## config.mk

```make
export PLATFORM = asap7
export DESIGN_NAME = redundant_normalizer
export DESIGN_NICKNAME = d
export VERILOG_FILES = /design/src/rtl/redundant_normalizer.sv
export SDC_FILE = /design/constraint.sdc
export NUM_CORES = 2
export LEC_CHECK = 0
export ABC_AREA = 1
export ABC_CLOCK_PERIOD_IN_PS = 1044
export BUFFER_PORTS_ARGS = -buffer_cell BUFx2_ASAP7_75t_R
export CAP_MARGIN = 20
export CORE_MARGIN = 2
export CORE_UTILIZATION = 50
export CORNER = TC
export CTS_BUF_LIST = BUFx4_ASAP7_75t_R BUFx8_ASAP7_75t_R
export CTS_CLUSTER_SIZE = 8
export DETAILED_ROUTE_END_ITERATION = 10
export PLACE_DENSITY = 0.71
export SLEW_MARGIN = 20
export SYNTH_ARGS = -nofsm -noshare
export SYNTH_HDL_FRONTEND = slang
export SYNTH_SLANG_ARGS = --single-unit
```

## constraint.sdc

```tcl
# times in ps, capacitances in fF
create_clock -name clk -period 1044 [get_ports clk]
set_input_delay 156.6 -clock clk [delete_from_list [all_inputs] [get_ports clk]]
set_output_delay 156.6 -clock clk [all_outputs]
set_load 2 [all_outputs]
```

## src/rtl/redundant_normalizer.sv

```systemverilog
// Carry-resolving normalizer: folds a redundant limb vector into a canonical Fp element.
// Build option NORM_CARRY_LOOKAHEAD_EN resolves all limbs in one cycle instead of limb-serially.
module redundant_normalizer #(
    parameter int ADD_DIV = 4,
    parameter int LIMB_W = 64,
    parameter int CARRY_W = 8,
    parameter logic [ADD_DIV*LIMB_W-1:0] MOD =
        256'h30644e72e131a029b85045b68181585d97816a916871ca8d3c208c16d87cfd47,
    parameter int MAX_SUB = 4
) (
    input  logic                                  clk,
    input  logic                                  rst,
    input  logic                                  in_valid,
    output logic                                  in_ready,
    input  logic [ADD_DIV*(CARRY_W+LIMB_W)-1:0]   din,
    output logic                                  out_valid,
    input  logic                                  out_ready,
    output logic [ADD_DIV*LIMB_W-1:0]             dout,
    output logic                                  err
);
    localparam int EW = CARRY_W + LIMB_W;
    localparam int DW = ADD_DIV * LIMB_W;
    localparam int AW = DW + CARRY_W + 1;
    localparam int SW = $clog2(MAX_SUB + 1);

    typedef enum logic [1:0] {IDLE, PROP, RED, DONE} state_t;

    state_t              state;
    state_t              next;
    logic [ADD_DIV*EW-1:0] din_r;
    logic [AW-1:0]       acc;
    logic [AW-1:0]       mod_ext;
    logic [SW-1:0]       cnt;
    logic                err_p;
    logic                accept;
    logic                ge;
    logic                sub_full;

    assign mod_ext  = AW'(MOD);
    assign accept   = in_valid && in_ready;
    assign ge       = acc >= mod_ext;
    assign sub_full = cnt == SW'(MAX_SUB);

`ifdef NORM_CARRY_LOOKAHEAD_EN
    function automatic logic [AW-1:0] resolve(input logic [ADD_DIV*EW-1:0] d);
        logic [AW-1:0] s;
        s = '0;
        for (int i = 0; i < ADD_DIV; i++)
            s = s + (AW'(d[i*EW +: EW]) << (i * LIMB_W));
        return s;
    endfunction
`else
    localparam int IW = (ADD_DIV > 1) ? $clog2(ADD_DIV) : 1;

    logic [CARRY_W:0]  c;
    logic [CARRY_W:0]  c_next;
    logic [IW-1:0]     idx;
    logic [EW-1:0]     limb;
    logic [LIMB_W:0]   t;
    logic              last;

    // c never exceeds 2^CARRY_W, so the extra bit is enough headroom
    assign limb   = din_r[idx*EW +: EW];
    assign t      = {1'b0, limb[LIMB_W-1:0]} + (LIMB_W+1)'(c);
    assign c_next = {1'b0, limb[EW-1:LIMB_W]} + (CARRY_W+1)'(t[LIMB_W]);
    assign last   = idx == IW'(ADD_DIV - 1);
`endif

    always_ff @(posedge clk) begin
        if (rst) begin
            state    <= IDLE;
            in_ready <= 1'b0;
        end else begin
            state    <= next;
            in_ready <= next == IDLE;
        end
    end

    always_comb begin
        next = state;
        unique case (state)
            IDLE: if (accept) next = PROP;
`ifdef NORM_CARRY_LOOKAHEAD_EN
            PROP: next = RED;
`else
            PROP: if (last) next = RED;
`endif
            RED:  if (!ge || sub_full) next = DONE;
            DONE: if (out_valid && out_ready) next = IDLE;
            default: next = IDLE;
        endcase
    end

    always_ff @(posedge clk) begin
        if (rst) begin
            din_r     <= '0;
            acc       <= '0;
            cnt       <= '0;
            err_p     <= 1'b0;
            out_valid <= 1'b0;
            dout      <= '0;
            err       <= 1'b0;
`ifndef NORM_CARRY_LOOKAHEAD_EN
            c         <= '0;
            idx       <= '0;
`endif
        end else begin
            unique case (state)
                IDLE: begin
                    if (accept) begin
                        din_r <= din;
                        cnt   <= '0;
`ifndef NORM_CARRY_LOOKAHEAD_EN
                        c     <= '0;
                        idx   <= '0;
`endif
                    end
                end
                PROP: begin
`ifdef NORM_CARRY_LOOKAHEAD_EN
                    acc <= resolve(din_r);
`else
                    acc[idx*LIMB_W +: LIMB_W] <= t[LIMB_W-1:0];
                    c   <= c_next;
                    idx <= idx + IW'(1);
                    if (last)
                        acc[AW-1 -: CARRY_W+1] <= c_next;
`endif
                end
                RED: begin
                    if (ge && !sub_full) begin
                        acc <= acc - mod_ext;
                        cnt <= cnt + SW'(1);
                    end else begin
                        err_p <= ge;
                    end
                end
                DONE: begin
                    // publish one cycle after entry so dout/err/out_valid move together
                    if (!out_valid) begin
                        out_valid <= 1'b1;
                        dout      <= acc[DW-1:0];
                        err       <= err_p;
                    end else if (out_ready) begin
                        out_valid <= 1'b0;
                    end
                end
                default: ;
            endcase
        end
    end
endmodule

```

==> reports/qor.csv <==
stage,metric,value,unit
cts,htreeDepth,3,
detailed_routing,wl_per_cell,3.30,µm
finish,nNetsFinal,7666,
placed_design,place_hpwl,19700,µm
finish,drive_gt1_share,28.3,%
floorplanning,die_h,44.3,µm
synth,syn_inst,7052,
detailed_routing,drtIter0Drc,1367,
cts,cts_root_buffer,BUFx8,
finish,diodes,0,
placed_design,place_inst,7616,
power,p_per_area,2460,nW/µm²
synth,synth_fp_nets,7345,
cts,hold_buffers,0,
finish,design_area,863,µm²
critical_path,crit_type,flip-flop to flip-flop,
finish,stdcell_count,7761,
synth,ys_ff_latch,829,
cts,cts.sinks,829,
placed_design,io_buffers,550,
global_route,grt_use_total,15.0,%
cts,cts_tree,done,
synth,netlist_area,811,µm²
synth,syn_avg_cell_area,0.115,µm²
critical_path,end_kind,flip-flop,
detailed_routing,wl_m4,4240,µm
sta,period_needed,787,ps
critical_path,crit_required,1142,ps
floorplanning,die_w,44.3,µm
sta,max_slew.worst_pin.slew,317,ps
sta,timing.final.hold_violations,0,
global_route,grt_pass1_vias,55000,
cts,clkTransAtPathRegs,15,ps
detailed_routing,drt_wl_total,25600,µm
run,drv_cap,0,
sta,finalCritPeriodShare,75.3,%
placed_design,placed_cell_area,836,µm²
power,power.leakage,0.852,µW
detailed_routing,drtPass1Iterations,4,
synth,synth_cell_type_count,49,
floorplanning,num_rows,148,
global_route,grt_first_pass_wirelength,35700,µm
sta,finalSetupViolCount,0,
synth,synth-async-reset-ratio,0,%
detailed_routing,wl_m2,8550,µm
critical_path,cp_data_arrival_time,884,ps
power,vdd_drop_max,1350,µV
floorplanning,die_area,1960,µm²
synth,yosys_warnings,1,
detailed_routing,m3_length,11500,µm
detailed_routing,dr_total_vias,64700,
global_route,overflow,0,
cts,clockBufferDepth,3,
detailed_routing,drc,0,
cts,cts_buffers,115,
sta,final-max-slew-violation-count,0,
cts,cts_setup_buffers,0,
sta,slew_headroom,0.956,%
detailed_routing,ant_nets,0,
hold_path,hold_path_class,flip-flop to flip-flop,
global_route,grt_max_degree,152,
run_status,status,"complete, no violations",
critical_path,rrSetupSlack,257,ps
detailed_routing,vias_per_cell,8.34,
floorplanning,core,1610,µm²
synth,seq_area_frac_synth,29.8,%
sta,fin_setup_tns,0,ps
finish,area.growth.synth_to_final,6.48,%
floorplanning,start_util,50.5,%
critical_path,crit_fanout,38,
floorplanning,pin_count,551,
synth,ys.flop_type,DFFHQNx1,
sta,rsz0062_at_grt,no,
cts,cts_resized,0,
sta,skew,14.3,ps
critical_path,startpoint_type,flip-flop,
sta,max_clock_freq,1270,MHz
cts,clk_latency,111,ps
placed_design,globalplace.congestion,0.676,
## cell type report
| class | count | area (µm²) |
|---|---|---|
| Clock buffer | 128 | 21.9 |
| Clock inverter | 6 | 0.860 |
| Fill cell | 8591 | 742 |
| Inverter | 1082 | 47.7 |
| Multi-Input combinational cell | 4734 | 490 |
| Sequential cell | 829 | 242 |
| Tap cell | 371 | 10.8 |
| Timing Repair Buffer | 611 | 50.4 |
## layer usage
metal,track usage [%],vias to the layer above,part of all wire (%)
M7,0.0704,-,0.070
M6,0.0406,6,0.20
M5,4.65,27,5.0
M4,7.84,765,17
M3,28.4,5184,45
M2,32.9,35000,33
M1,-,23700,-
## placed cells by master (no fill, tap or decap), types with 60 or more instances in the layout
| cell | Yosys | final |
|---|---|---|
| DFFHQNx1 | 829 | 828 |
| AND3x1 | 161 | 161 |
| NAND2x1 | 1007 | 1007 |
| OR3x1 | 71 | 71 |
| AOI22x1 | 60 | 60 |
| AND2x2 | 280 | 280 |
| OAI21x1 | 491 | 491 |
| BUFx2 | 357 | 549 |
| NOR2x1 | 483 | 483 |
| INVx1 | 1072 | 1067 |
| BUFx8 | 1 | 121 |
| AO21x1 | 323 | 321 |
| OA211x2 | 376 | 376 |
| XOR2x2 | 82 | 82 |
| OA21x2 | 513 | 513 |
| NAND3x1 | 103 | 103 |
| AOI21x1 | 541 | 541 |
## sequential cells by signal, indices dropped and copies added (netlist names)
signal     flops
din_r        288
acc          265
dout         256
c              9
cnt            3
idx            2
state          2
err            1
err_p          1
in_ready       1
out_valid      1
## where the power goes
part           switching, µW  leakage [µW]  internal [µW]
Combinational            208         0.638            131
Sequential              32.8         0.183            999
Clock                    346        0.0305            405
Total                    587         0.852           1540
## critical path, stage by stage, from the launching register on
cell	delay (ps)
DFFHQNx2	118
INVx6	62
NOR2x2	82
BUFx3	91
AOI22x1	35
OA21x2	30
OAI21x1	18
NAND2x1	38
NOR2x1	29
NAND2x1	18
AOI21x1	24
AND3x1	40
NAND2x1	51
NOR2x1	50
OAI21x1	27
AOI21x1	13
## cell usage after synthesis, types with 31 or more instances
cell type,number,area (µm²)
NAND2x1,1007,88.1
BUFx2,357,26.0
AND2x2,280,24.5
DFFHQNx1,829,242
XOR2x2,82,13.2
AOI21x1,541,63.1
INVx1,1072,46.9
OA211x2,376,43.9
NOR2x1,483,42.3
AO21x1,323,28.3
OAI21x1,491,57.3
AND4x1,47,4.80
OR2x2,31,2.71
OR3x1,71,6.21
OA21x2,513,52.4
AND3x1,161,14.1
NAND3x1,103,16.5
AOI22x1,60,8.75
## logic make-up (layout without fill, tap and decap cells)
group,Yosys count,in the layout,synth area share (%)
compound gates,2377,2377,32.6
fa+ha+maj,2,2,0.0414
simple gates,2256,2256,25.8
buf+inv,1489,1827,9.77
flops,829,829,29.8
xor+xnor,99,99,1.96
## stage by stage
step | power, µW | hold slack [ps] | util, % | setup slack, ps
floorplan | 1320 | 51.3 | - | 566
global placement | 1390 | 53.1 | 52.1 | 287
detailed placement | 1390 | 53.7 | 52.1 | 284
CTS | 2110 | 53.9 | 53.5 | 280
global route | 2170 | 55.4 | 53.8 | 243
finish | 2120 | 53.9 | 53.8 | 257
## worst paths after layout
kind	from	endpoint	depth (start not counted)
setup / recovery	idx[0]$_SDFFE_PP0P_	acc[60]$_SDFFE_PP0P_	15
hold / removal	din_r[154]$_SDFFE_PP0P_	din_r[154]$_SDFFE_PP0P_	1
setup reg to reg	idx[0]$_SDFFE_PP0P_	acc[60]$_SDFFE_PP0P_	15
hold reg to reg	din_r[154]$_SDFFE_PP0P_	din_r[154]$_SDFFE_PP0P_	1
No activity file was read; power rests on OpenSTA's default activity.
